$ cat src/rtl/posit_add_issue.sv
// posit_add_issue: in-order request FIFO plus registered response slot around PositAdd.
// Define POSIT_ADD_ISSUE_STATS_EN to add the stat_ops / stat_nar retire counters.
module posit_add_issue #(
  parameter int DEPTH = 4,
  parameter int TAG_W = 4
) (
  input  logic             clock,
  input  logic             reset,
  input  logic             req_valid,
  output logic             req_ready,
  input  logic [15:0]      req_num1,
  input  logic [15:0]      req_num2,
  input  logic             req_sub,
  input  logic [TAG_W-1:0] req_tag,
  output logic [15:0]      add_num1,
  output logic [15:0]      add_num2,
  output logic             add_sub,
  input  logic [15:0]      add_out,
  input  logic             add_isZero,
  input  logic             add_isNaR,
  output logic             rsp_valid,
  input  logic             rsp_ready,
  output logic [15:0]      rsp_out,
  output logic             rsp_isZero,
  output logic             rsp_isNaR,
  output logic [TAG_W-1:0] rsp_tag,
`ifdef POSIT_ADD_ISSUE_STATS_EN
  output logic [31:0]      stat_ops,
  output logic [15:0]      stat_nar,
  output logic [$clog2(DEPTH):0] fifo_count
`else
  output logic [$clog2(DEPTH):0] fifo_count
`endif
);

  localparam int AW = $clog2(DEPTH);
  localparam int CW = AW + 1;

  typedef struct packed {
    logic [15:0]      num1;
    logic [15:0]      num2;
    logic             sub;
    logic [TAG_W-1:0] tag;
  } entry_t;

  entry_t           r_mem [DEPTH];
  logic [AW-1:0]    r_wptr;
  logic [AW-1:0]    r_rptr;
  logic [CW-1:0]    r_count;
  logic             r_rsp_valid;
  logic [15:0]      r_rsp_out;
  logic             r_rsp_zero;
  logic             r_rsp_nar;
  logic [TAG_W-1:0] r_rsp_tag;

  entry_t w_head;
  entry_t w_wdata;
  logic   w_full;
  logic   w_empty;
  logic   w_push;
  logic   w_pop;

  assign w_full  = (r_count == CW'(DEPTH));
  assign w_empty = (r_count == '0);
  assign w_push  = req_valid && !w_full;
  assign w_pop   = !w_empty && (!r_rsp_valid || rsp_ready);
  assign w_head  = r_mem[r_rptr];
  assign w_wdata = {req_num1, req_num2, req_sub, req_tag};

  // Storage needs no reset: the pointers decide what is live.
  always_ff @(posedge clock) begin
    if (w_push) begin
      r_mem[r_wptr] <= w_wdata;
    end
  end

  always_ff @(posedge clock) begin
    if (!reset) begin
      r_wptr  <= '0;
      r_rptr  <= '0;
      r_count <= '0;
    end else begin
      if (w_push) begin
        r_wptr <= r_wptr + AW'(1);
      end
      if (w_pop) begin
        r_rptr <= r_rptr + AW'(1);
      end
      unique case (1'b1)
        (w_push && !w_pop): r_count <= r_count + CW'(1);
        (w_pop && !w_push): r_count <= r_count - CW'(1);
        default:            r_count <= r_count;
      endcase
    end
  end

  always_ff @(posedge clock) begin
    if (!reset) begin
      r_rsp_valid <= 1'b0;
      r_rsp_out   <= '0;
      r_rsp_zero  <= 1'b0;
      r_rsp_nar   <= 1'b0;
      r_rsp_tag   <= '0;
    end else if (w_pop) begin
      r_rsp_valid <= 1'b1;
      r_rsp_out   <= add_out;
      r_rsp_zero  <= add_isZero;
      r_rsp_nar   <= add_isNaR;
      r_rsp_tag   <= w_head.tag;
    end else if (rsp_ready) begin
      r_rsp_valid <= 1'b0;
    end
  end

`ifdef POSIT_ADD_ISSUE_STATS_EN
  logic [31:0] r_ops;
  logic [15:0] r_nar;

  always_ff @(posedge clock) begin
    if (!reset) begin
      r_ops <= '0;
      r_nar <= '0;
    end else if (w_pop) begin
      r_ops <= r_ops + 32'd1;
      if (add_isNaR) begin
        r_nar <= r_nar + 16'd1;
      end
    end
  end

  assign stat_ops = r_ops;
  assign stat_nar = r_nar;
`endif

  assign req_ready  = !w_full;
  assign add_num1   = w_empty ? 16'h0000 : w_head.num1;
  assign add_num2   = w_empty ? 16'h0000 : w_head.num2;
  assign add_sub    = w_empty ? 1'b0 : w_head.sub;
  assign rsp_valid  = r_rsp_valid;
  assign rsp_out    = r_rsp_out;
  assign rsp_isZero = r_rsp_zero;
  assign rsp_isNaR  = r_rsp_nar;
  assign rsp_tag    = r_rsp_tag;
  assign fifo_count = r_count;

endmodule

$ cat config.mk
export PLATFORM = asap7
export DESIGN_NAME = posit_add_issue
export DESIGN_NICKNAME = d
export VERILOG_FILES = /design/src/rtl/posit_add_issue.sv
export SDC_FILE = /design/constraint.sdc
export NUM_CORES = 1
export LEC_CHECK = 0
export BUFFER_PORTS_ARGS = -buffer_cell BUFx2_ASAP7_75t_R
export CORE_AREA = 2 2 13.1 21.4
export CORNER = WC
export DETAILED_ROUTE_END_ITERATION = 10
export DIE_AREA = 0 0 15.1 23.4
export PLACE_DENSITY = 0.81
export SLEW_MARGIN = 20
export SYNTH_ARGS = -nofsm -noshare
export SYNTH_HDL_FRONTEND = slang
export SYNTH_SLANG_ARGS = --single-unit
$ cat constraint.sdc
# times in ps, capacitances in fF
create_clock -name clock -period 430 [get_ports clock]
set_clock_uncertainty 10 [all_clocks]
set_input_delay 64.5 -clock clock [delete_from_list [all_inputs] [get_ports clock]]
set_output_delay 64.5 -clock clock [all_outputs]
set_load 10 [all_outputs]
==> results of run 1 <==
-- cells by family after synthesis --
| group | count (synthesis) |
|---|---|
| AOI/OAI and AO/OA | 346 |
| buffers and inverters | 241 |
| and+or+nand+nor | 220 |
| DFF | 180 |
| xor gates and xnor gates | 1 |
-- worst max path at each step --
stage | to | slack (ps) | cells after the start
final | add_num1[1] | -115 | 6
after global routing | add_num1[9] | -131 | 6
after CTS | add_num2[1] | -114 | 5
after detailed placement | add_num1[9] | -3 | 4
after global placement | add_num1[9] | -2 | 4
after floorplan | add_num1[15] | 21 | 5
-- registers in the layout (all words and copies together) (netlist names), named ones only --
signal / cells
r_mem: 148
r_rptr: 2
rsp_out: 16
rsp_isZero: 1
rsp_isNaR: 1
fifo_count: 3
rsp_valid: 1
r_wptr: 2
rsp_tag: 4
-- per-stage QoR --
stage | worst slack [ps] | utilization, % | instance area (µm²) | TNS, ps | total power (W)
4_1_cts | -114 | 70.8 | 149 | -3583 | 0.00144
2_1_floorplan | 21.1 | - | 123 | 0 | 0.00101
6_report | -115 | 71.6 | 151 | -3590 | 0.00144
3_5_place_dp | -3.31 | 61.5 | 130 | -20.4 | 0.00106
5_1_grt | -131 | 71.6 | 151 | -4155 | 0.00148
3_3_place_gp | -2.43 | 61.5 | 130 | -3.28 | 0.00106
-- power by group --
| group | internal (W) | switching, W | leakage, nW |
|---|---|---|---|
| clock network | 0.000206 | 0.000139 | 115 |
| registers | 0.000572 | 0.0000744 | 545 |
| logic | 0.000236 | 0.000211 | 1340 |
| total | 0.00101 | 0.000425 | 2000 |
-- synthesized netlist by cell type --
| cell type | instances |
|---|---|
| NAND3x1 | 1 |
| OR3x1 | 6 |
| XOR2x2 | 1 |
| DFFHQNx1 | 180 |
| BUFx3 | 7 |
| NOR2x1 | 76 |
| OR4x1 | 1 |
| NAND2x1 | 79 |
| OAI21x1 | 2 |
| BUFx6f | 18 |
| AND2x2 | 3 |
| AND2x4 | 1 |
| AO21x2 | 30 |
| AOI21x1 | 40 |
| NAND2x2 | 1 |
| BUFx2 | 68 |
| NOR3x1 | 1 |
| AND3x1 | 48 |
| BUFx12f | 2 |
| BUFx5 | 4 |
| OR2x2 | 3 |
| OA211x2 | 97 |
| INVx1 | 142 |
| AO21x1 | 141 |
| OA21x2 | 36 |
-- per-layer routing --
metal  GRT usage, %  part of all wire (%)  up-vias
M4             2.95                   8.9       81
M7                0                     0        -
M6                0                     0        0
M5             2.83                   3.3        0
M1                -                     -     3661
M2             18.4                    35     4858
M3             20.3                    52      472
-- critical path, stage by stage (launching register included) --
cell,delay [ps]
DFFHQNx3,119
BUFx12f,45
BUFx10,44
NAND2x1,17
OA211x2,43
OA21x2,35
BUFx6f,35
-- placed cells by master, fill, tap and decap left out, types with 3 or more instances in the layout --
cell type  instances
BUFx2            222
DFFHQNx1         176
AO21x1           141
INVx1            139
OA211x2           97
NAND2x1           76
NOR2x1            76
AND3x1            48
BUFx6f            46
AOI21x1           40
OA21x2            36
AO21x2            30
BUFx10            21
BUFx3             10
BUFx12f            7
OR3x1              6
INVx3              5
BUFx4f             5
NAND2x2            4
BUFx5              4
OR2x2              3
AND2x2             3
BUFx16f            3
-- layout make-up --
type	count	area, µm²	share of cell area, %
inverters	142	6.27	4.14
clock inverters	4	0.292	0.193
repair buffers	293	27.5	18.1
flip-flops and latches	180	52.6	34.7
multi-input cells	567	55.1	36.4
well taps	142	4.14	2.74
clock buffers	28	5.42	3.58
-- timing repair --
| action | CTS | global route |
|---|---|---|
| setup endpoints to repair | 37 | 37 |
| hold buffers | 111 | 15 |
| setup buffers | 5 | 4 |
| gates cloned | 7 | 1 |
| pin swaps | 13 | 12 |
| gates resized for setup | 147 | 12 |
| endpoints found under the hold margin | 173 | 15 |
==> reports/metrics.csv, run 1 <==
stage;metric;value;unit
outcome;status;finished, violations left;
outcome;violations;setup timing;
yosys;synth_warnings;1;
yosys;synthTopCellsByArea;DFFHQNx1 43%, AO21x1 10%, OA211x2 9.2%, NAND2x1 5.6%, NOR2x1 5.4%;
power_and_ir_drop;p_leak;2000;nW
clocking;root_buffer;BUFx4;
place;dp.cells;1182;
drt;drt-total-wl;2740;µm
min_path;worstHoldStart;req_num1[2];
grt;grt_pass1_vias;8461;
drt;dr.pass1.iters;4;
yosys;mappedNetlistArea;123;µm²
cells_and_area;nNetsFinal;1260;
yosys;synth_nets;1047;
cells_and_area;fin_cells;1356;
worst_setup_path;crit_path_end_kind;output port;
drt;routed_via_density;6.69;
drt;vias;9072;
clocking;cts.path.max_buffers;2;
timing;rsz0062_at_grt;true;
yosys;ys_ff_latch;180;
flow_run;drv_cap;0;
min_path;min_path_type;in2reg;
clocking;clkLatencyLatePin;128;ps
place;globalplace.congestion;0.545;
cells_and_area;drive_above_1_share;41.8;%
die;die_h;23.4;µm
clocking;h-tree-depth;4;
power_and_ir_drop;ir_worst_vdd;5240;µV
drt;drtIter0Drc;236;
worst_setup_path;startpoint_type;flip-flop;
yosys;synth_fa_ha_area_share;0;%
grt;grt.overflow.total;0;
die;dieArea;353;µm²
timing;worst_slew_margin_rel;33.1;%
yosys;synth_top_area_share;42.7;%
timing;slew_viol_final;0;
drt;drcViolationCount;0;
die;coreArea;211;µm²
drt;route.m3.wl;1440;µm
grt;grt_max_degree;39;
timing;hold_viol_final;0;
yosys;synth-seq-area-share;42.7;%
clocking;cts_buffers;17;
timing;fmax;1.84;GHz
drt;wl_per_cell;2.02;µm
grt;grt_pass1_wl;4280;µm
timing;worst_slack;-115;ps
yosys;yosys.area_share.simple;15.9;%
die;pin_count;119;
die;rows;71;
timing;period_needed;545;ps
timing;timing.hold.ws;8.08;ps
min_path;whs_endpoint;r_mem[1][23]$_DFFE_PP_;
drt;antenna_left;0;
cells_and_area;syn2layout_area_growth;23.2;%
worst_setup_path;r2r_end;r_mem[2][34]$_DFFE_PP_;
worst_setup_path;cp.arrival;470;ps
worst_setup_path;critical_path_class;reg2out;
clocking;cts.clk_slew.worst_paths;26;ps
yosys;synth_top_area_cell;DFFHQNx1;
worst_setup_path;reg2reg_depth;7;
yosys;synth_compound_area_share;28.7;%
min_path;hold_depth;4;
yosys;ys_types;25;
timing;finalCritPeriodShare;127;%
place;hpwl;1630;µm
yosys;synth_cells;988;
place;io_buffers;118;
cells_and_area;fillers;1027;
die;die_w;15.1;µm
cells_and_area;antenna_cells;0;
worst_setup_path;crit_required;356;ps
yosys;avgSynthCellArea;0.124;µm²
drt;routedLengthm2;968;µm
power_and_ir_drop;power.density;9520;nW/µm²
die;initial_utilization;58.2;%
worst_setup_path;ff2ff_setup_slack;5;ps
yosys;synth_comb_area_leader;compound AO/OA/AOI/OAI gates;
drt;wl_m4;244;µm
grt;grt_usage;9.23;%
clocking;cts_tree;built;
timing;setup_viol;33;
worst_setup_path;crit_fanout;13;
clocking;clock-sinks;180;
timing;tightest_slew;214;ps
yosys;synthXorXnorAreaFrac;0.131;%
worst_setup_path;reg2reg_from;fifo_count[0]$_SDFFE_PN0P_;
No activity file was read; power rests on OpenSTA's default activity.
==> run 2: changes to the inputs <==
==> constraint.sdc (replaced) <==
# times in ps, capacitances in fF
create_clock -name clock -period 556 [get_ports clock]
set_clock_uncertainty 10 [all_clocks]
set_input_delay 83.4 -clock clock [delete_from_list [all_inputs] [get_ports clock]]
set_output_delay 83.4 -clock clock [all_outputs]
set_load 10 [all_outputs]
==> run 2 against run 1 <==
Against the previous run: the flow still finishes with violations (setup timing); non-clock buffer count is 78 lower; design area decreased by 4.4%; hold slack improved by 0.29 ps; power shrank 23%; via count is 4.6% lower; first-iteration DRC count down 9.3%; sequential power decreased by 23%; register-to-register slack better by 71 ps; critical endpoint is now add_num1[8].
==> reports/metrics.csv, run 2 (synthesis gave the netlist of run 1 again) <==
stage;metric;value;unit;change
clocking;cts.path.max_buffers;2;;unchanged
min_path;min_path_type;in2reg;;
clocking;root_buffer;BUFx4;;
drt;dr.pass1.iters;4;;unchanged
cells_and_area;final_common_cell;DFFHQNx1;;
cells_and_area;drive_above_1_share;38.0;%;-3.7 points
die;initial_utilization;58.2;%;unchanged
drt;wl_per_cell;2.00;µm;-1.2%
timing;worst_slew_margin_rel;34.7;%;+1.6 points
drt;routed_via_density;6.77;;+1.2%
timing;tightest_slew;209;ps;-5.09 ps
power_and_ir_drop;power.density;7680;nW/µm²;-19%
drt;drtIter0Drc;214;;-9.3%
die;rows;71;;unchanged
timing;slew_viol_final;0;;unchanged
place;hpwl;1660;µm;+1.8%
cells_and_area;antenna_cells;0;;unchanged
worst_setup_path;reg2reg_depth;6;;-1
cells_and_area;final_cell_mix;175 x DFFHQNx1, 161 x BUFx2, 141 x INVx1, 141 x AO21x1, 97 x OA211x2;;
outcome;violations;setup timing;;
timing;rsz0062_at_grt;true;;
clocking;cts_buffers;17;;unchanged
outcome;status;finished, violations left;;
die;pin_count;119;;unchanged
cells_and_area;nNetsFinal;1182;;-6.2%
min_path;whs_endpoint;rsp_valid$_SDFFE_PN0P_;;
timing;period_needed;557;ps;
min_path;worstHoldStart;rsp_ready;;
worst_setup_path;crit_fanout;13;;unchanged
place;globalplace.congestion;0.548;;+0.48%
clocking;h-tree-depth;4;;unchanged
cells_and_area;largest_register_ffs;148;;unchanged
cells_and_area;top_register;r_mem;;
worst_setup_path;startpoint_type;flip-flop;;
worst_setup_path;r2r_end;r_mem[3][13]$_DFFE_PP_;;
cells_and_area;syn2layout_area_growth;17.7;%;
power_and_ir_drop;ir_worst_vdd;5130;µV;-2.2%
timing;hold_viol_final;0;;unchanged
worst_setup_path;critical_path_class;reg2out;;
flow_run;drv_cap;0;;unchanged
drt;vias;8652;;-4.6%
timing;finalCritPeriodShare;100;%;
clocking;clkLatencyLatePin;126;ps;-2 ps
grt;grt_pass1_vias;8067;;-4.7%
worst_setup_path;cp.arrival;463;ps;-7 ps
timing;setup_viol;3;;-91%
clocking;cts.clk_slew.worst_paths;24;ps;-2 ps
timing;fmax;1.80;GHz;
die;dieArea;353;µm²;unchanged
min_path;hold_depth;3;;-1
worst_setup_path;reg2reg_from;fifo_count[1]$_SDFFE_PN0P_;;
die;die_w;15.1;µm;unchanged
place;io_buffers;118;;unchanged
drt;drcViolationCount;0;;unchanged
cells_and_area;fillers;1080;;+5.2%
worst_setup_path;ff2ff_setup_slack;77;ps;+71 ps
die;die_h;23.4;µm;unchanged
drt;antenna_left;0;;unchanged
drt;drt-total-wl;2550;µm;-6.9%
grt;grt_pass1_wl;3960;µm;-7.4%
grt;grt_max_degree;48;;+23%
die;coreArea;211;µm²;unchanged
clocking;cts_tree;built;;
power_and_ir_drop;p_leak;1880;nW;-6.3%
worst_setup_path;crit_required;463;ps;+107 ps
grt;grt.overflow.total;0;;unchanged
grt;grt_usage;8.52;%;-0.71 points
clocking;clock-sinks;180;;unchanged
timing;tns;-1.22;ps;+3588 ps
power_and_ir_drop;design_power_total;0.00111;W;-23%
timing;worst_slack;-0.797;ps;+114 ps
worst_setup_path;crit_path_end_kind;output port;;
==> run 2: layer usage <==
layer,wire length [µm],up-vias,global-route usage (%)
M7,0,-,0
M6,0,0,0
M5,95,0,3.01
M4,216,80,2.43
M3,1300,438,18.1
M2,941,4629,17.7
M1,-,3505,-
==> run 2: repair_timing <==
item,4_1_cts,5_1_grt
endpoints found under the hold margin,137,0
hold buffers,55,0
endpoints found under the setup margin,33,33
gates cloned,0,5
gates resized for setup,112,29
setup buffers,5,1
pin swaps,0,6
==> run 2: worst max-delay path, stage by stage (launching register included) <==
cell and delay [ps]:
DFFHQNx3 124, BUFx12f 45, BUFx6f 37, OA211x2 52, OA21x2 40, BUFx6f 35
==> run 2: how the worst max path moves through the flow <==
stage	from	end	slack (ps)	depth (start not counted)
6_report	flip-flop	add_num1[8]	-0.8	5
4_1_cts	flip-flop	add_num2[0]	-3	6
5_1_grt	flip-flop	add_num2[15]	-22	6
3_5_place_dp	flip-flop	add_num2[0]	77	5
3_3_place_gp	flip-flop	add_num2[4]	81	5
2_1_floorplan	flip-flop	add_num1[15]	128	5
==> run 2: cell type report <==
cell class | instances | area [µm²] | area share (%)
Clock inverter | 3 | 0.219 | 0.151
Timing Repair Buffer | 215 | 20.3 | 14.1
Inverter | 142 | 6.23 | 4.30
Tap cell | 142 | 4.14 | 2.86
Multi-Input combinational cell | 567 | 55.4 | 38.3
Sequential cell | 180 | 52.6 | 36.4
Clock buffer | 29 | 5.77 | 3.99
==> run 2: per-stage QoR <==
step / cell area (µm²) / hold slack [ps] / util (%) / setup WS, ps / std cells
2_1_floorplan: 123 / 86.1 / - / 128 / 988
3_3_place_gp: 129 / 90.2 / 61.2 / 80.5 / 1179
3_5_place_dp: 130 / 90.7 / 61.3 / 76.6 / 1181
4_1_cts: 143 / 2.50 / 67.6 / -2.85 / 1273
5_1_grt: 145 / 1.66 / 68.5 / -21.8 / 1278
6_report: 145 / 8.37 / 68.5 / -0.797 / 1278
==> run 2: power by group <==
group | total (W) | leakage, nW | internal [W] | switching, W
clock | 0.000276 | 121 | 0.000169 | 0.000107
combinational | 0.000334 | 1210 | 0.000174 | 0.000159
sequential | 0.000500 | 545 | 0.000443 | 0.0000570
total | 0.00111 | 1880 | 0.000785 | 0.000324
==> run 3: changes to the inputs <==
--- a/config.mk
+++ b/config.mk
@@ -6,10 +6,10 @@
 export NUM_CORES = 1
 export LEC_CHECK = 0
 export BUFFER_PORTS_ARGS = -buffer_cell BUFx2_ASAP7_75t_R
-export CORE_AREA = 2 2 13.1 21.4
+export CORE_AREA = 2 2 12.4 22.8
 export CORNER = WC
 export DETAILED_ROUTE_END_ITERATION = 10
-export DIE_AREA = 0 0 15.1 23.4
+export DIE_AREA = 0 0 14.4 24.8
 export PLACE_DENSITY = 0.81
 export SLEW_MARGIN = 20
 export SYNTH_ARGS = -nofsm -noshare
==> run 3 against run 2 <==
Against the previous run: the flow still finishes with violations (setup timing); sequential share of layout area rose by 0.30 points; non-clock buffer count down 10; combinational power barely moved; via count grew 0.86%; clock-buffer cell count decreased by 2; critical path depth is 1 higher; largest cell class unchanged.
==> reports/metrics.csv, run 3 (synthesis gave the netlist of run 1 again) <==
stage;metric;value;unit;change
outcome;status;finished, violations left;;
outcome;violations;setup timing;;
cells_and_area;final_common_cell;DFFHQNx1;;
drt;antenna_left;0;;unchanged
cells_and_area;fin_cells;1278;;unchanged
timing;rsz0062_at_grt;true;;
cells_and_area;register_area;52.6;µm²;about the same
min_path;worstHoldStart;req_num1[2];;
clocking;cts_buffers;17;;unchanged
die;initial_utilization;58.0;%;-0.13 points
drt;wl_per_cell;2.10;µm;+5.0%
flow_run;drv_cap;0;;unchanged
worst_setup_path;critPathMaxStageDelay;113;ps;-11 ps
clocking;clkLatencyLatePin;127;ps;about the same
power_and_ir_drop;comb_power_share;30.6;%;+0.5 points
grt;grt_pass1_vias;8096;;+0.36%
timing;tightest_slew;215;ps;+6.11 ps
die;pin_count;119;;unchanged
timing;fmax;1.79;GHz;-0.26%
die;die_h;24.8;µm;+6.0%
worst_setup_path;reg2reg_depth;6;;unchanged
cells_and_area;final_util;67.8;%;-0.70 points
clocking;cts.path.max_buffers;2;;unchanged
grt;grt_pass1_wl;4150;µm;+4.8%
timing;slew_viol_final;0;;unchanged
worst_setup_path;ff2ff_setup_slack;74;ps;-3 ps
worst_setup_path;cp.arrival;465;ps;about the same
drt;drt-total-wl;2680;µm;+5.0%
cells_and_area;top_register;r_mem;;
drt;dr.pass1.iters;4;;unchanged
timing;worst_slew_margin_rel;32.8;%;-1.9 points
power_and_ir_drop;p_sw;0.000326;W;+0.79%
power_and_ir_drop;p_leak;1840;nW;-1.8%
cells_and_area;drive_above_1_share;37.5;%;-0.55 points
cells_and_area;fillers;1090;;+0.93%
worst_setup_path;cpMostUsedCell;BUFx6f;;
min_path;hold_depth;3;;unchanged
worst_setup_path;crit_fanout;16;;+3
power_and_ir_drop;internal_power;0.000761;W;-3.1%
die;coreArea;212;µm²;+0.22%
cells_and_area;final_cell_mix;174 x DFFHQNx1, 153 x BUFx2, 141 x INVx1, 141 x AO21x1, 97 x OA211x2;;
worst_setup_path;reg2reg_from;fifo_count[1]$_SDFFE_PN0P_;;
drt;drtIter0Drc;169;;-21%
worst_setup_path;startpoint_type;flip-flop;;
cells_and_area;syn2layout_area_growth;16.8;%;
timing;worst_slack;-2.25;ps;-1.45 ps
clocking;clock-sinks;180;;unchanged
clocking;cts_tree;built;;
drt;drcViolationCount;0;;unchanged
min_path;whs_endpoint;r_mem[0][23]$_DFFE_PP_;;
worst_setup_path;crit_required;463;ps;about the same
timing;hold_viol_final;0;;unchanged
grt;grt.overflow.total;0;;unchanged
timing;setup_viol;6;;+3
die;die_w;14.4;µm;-4.6%
cells_and_area;multiInputGateArea;55.4;µm²;about the same
place;hpwl;1690;µm;+1.6%
grt;grt_max_degree;39;;-19%
worst_setup_path;r2r_end;r_mem[1][25]$_DFFE_PP_;;
clocking;root_buffer;BUFx4;;
place;io_buffers;118;;unchanged
grt;grt_usage;8.93;%;+0.41 points
cells_and_area;antenna_cells;0;;unchanged
power_and_ir_drop;p_seq_share;46.0;%;+1.0 points
place;dp.cells;1181;;unchanged
cells_and_area;nNetsFinal;1172;;-0.85%
drt;vias;8726;;+0.86%
drt;routed_via_density;6.83;;+0.86%
worst_setup_path;path_cells;BUFx6f > BUFx10 > NAND2x2 > OA211x2 > OA21x2 > BUFx6f;;
die;rows;76;;+7.0%
clocking;cts.clk_slew.worst_paths;27;ps;+2 ps
min_path;min_path_type;in2reg;;
clocking;h-tree-depth;4;;unchanged
timing;timing.hold.ws;8.64;ps;+0.276 ps
die;dieArea;357;µm²;+1.1%
power_and_ir_drop;pwr-share-clk;23.3;%;-1.6 points
power_and_ir_drop;power.density;7590;nW/µm²;-1.2%
timing;finalCritPeriodShare;100;%;+0.26 points
worst_setup_path;critical_path_class;reg2out;;
cells_and_area;largest_register_ffs;148;;unchanged
worst_setup_path;crit_path_end_kind;output port;;
worst_setup_path;crit_slowest_cell;DFFHQNx3;;
timing;period_needed;558;ps;+1.45 ps
power_and_ir_drop;ir_worst_vdd;4560;µV;-11%
power_and_ir_drop;design_power_total;0.00109;W;-2.0%
power_and_ir_drop;p_sw_share;29.9;%;+0.82 points
place;globalplace.congestion;0.545;;-0.47%
run 3: changes by cell type in the layout (fill, tap and decap cells not counted), moves of 2 or more:
cell,before,now
BUFx12f,7,3
INVx3,3,5
BUFx2,161,153
BUFx16f,0,2
NAND2x1,72,74
NAND2x2,8,6
run 3: power by group through the flow:
stage	Sequential, W	Clock, W	Combinational [W]
finish	0.000501	0.000254	0.000334
CTS	0.000501	0.000256	0.000330
detailed placement	0.000511	0	0.000309
floorplan	0.000504	0	0.000281
global placement	0.000510	0	0.000307
global route	0.000506	0.000265	0.000351
run 3: stage by stage:
step           setup WS (ps)  TNS, ps  instance area (µm²)
2_1_floorplan            128        0                  123
3_3_place_gp            88.8        0                  129
3_5_place_dp            84.2        0                  129
4_1_cts                -6.60    -64.3                  143
5_1_grt                -19.9     -512                  143
6_report               -2.25    -5.95                  143
run 3: repair_timing:
item | 4_1_cts | 5_1_grt
setup buffers | 4 | 0
hold endpoints to repair | 136 | 0
cloned | 3 | 1
endpoints found under the setup margin | 33 | 33
gates resized for setup | 122 | 12
pin swaps | 8 | 4
hold buffers | 55 | 0
run 3: worst max-delay path: cells and delay by family, from the launching register on:
family	cells	cell delay [ps]
AOI/OAI and AO/OA	2	78
buffers and inverters	3	125
DFF	1	113
and+or+nand+nor	1	17
run 3: area by class of cell:
type	instances	share of cell area, %
clock buffers	27	3.49
clock inverters	5	0.274
inverters	142	4.35
multi-input cells	567	38.6
flip-flops and latches	180	36.7
well taps	152	3.09
repair buffers	205	13.5
run 3: how the worst max path moves through the flow:
stage	start	endpoint	slack, ps	cells after the start
after floorplan	flip-flop	add_num1[15]	128	5
after global placement	flip-flop	add_num1[3]	89	5
after detailed placement	flip-flop	add_num1[4]	84	5
after CTS	flip-flop	add_num1[4]	-7	6
after global routing	flip-flop	add_num2[13]	-20	6
final	flip-flop	add_num2[13]	-2	6
run 3: per-layer routing:
layer  vias to the layer above  global-route usage (%)  wire length [µm]
M2                        4646                    18.7               963
M4                          81                    2.66               260
M5                           0                    3.18                99
M7                           -                       0                 0
M3                         515                    18.8              1360
M6                           0                       0                 0
M1                        3484                       -                 -
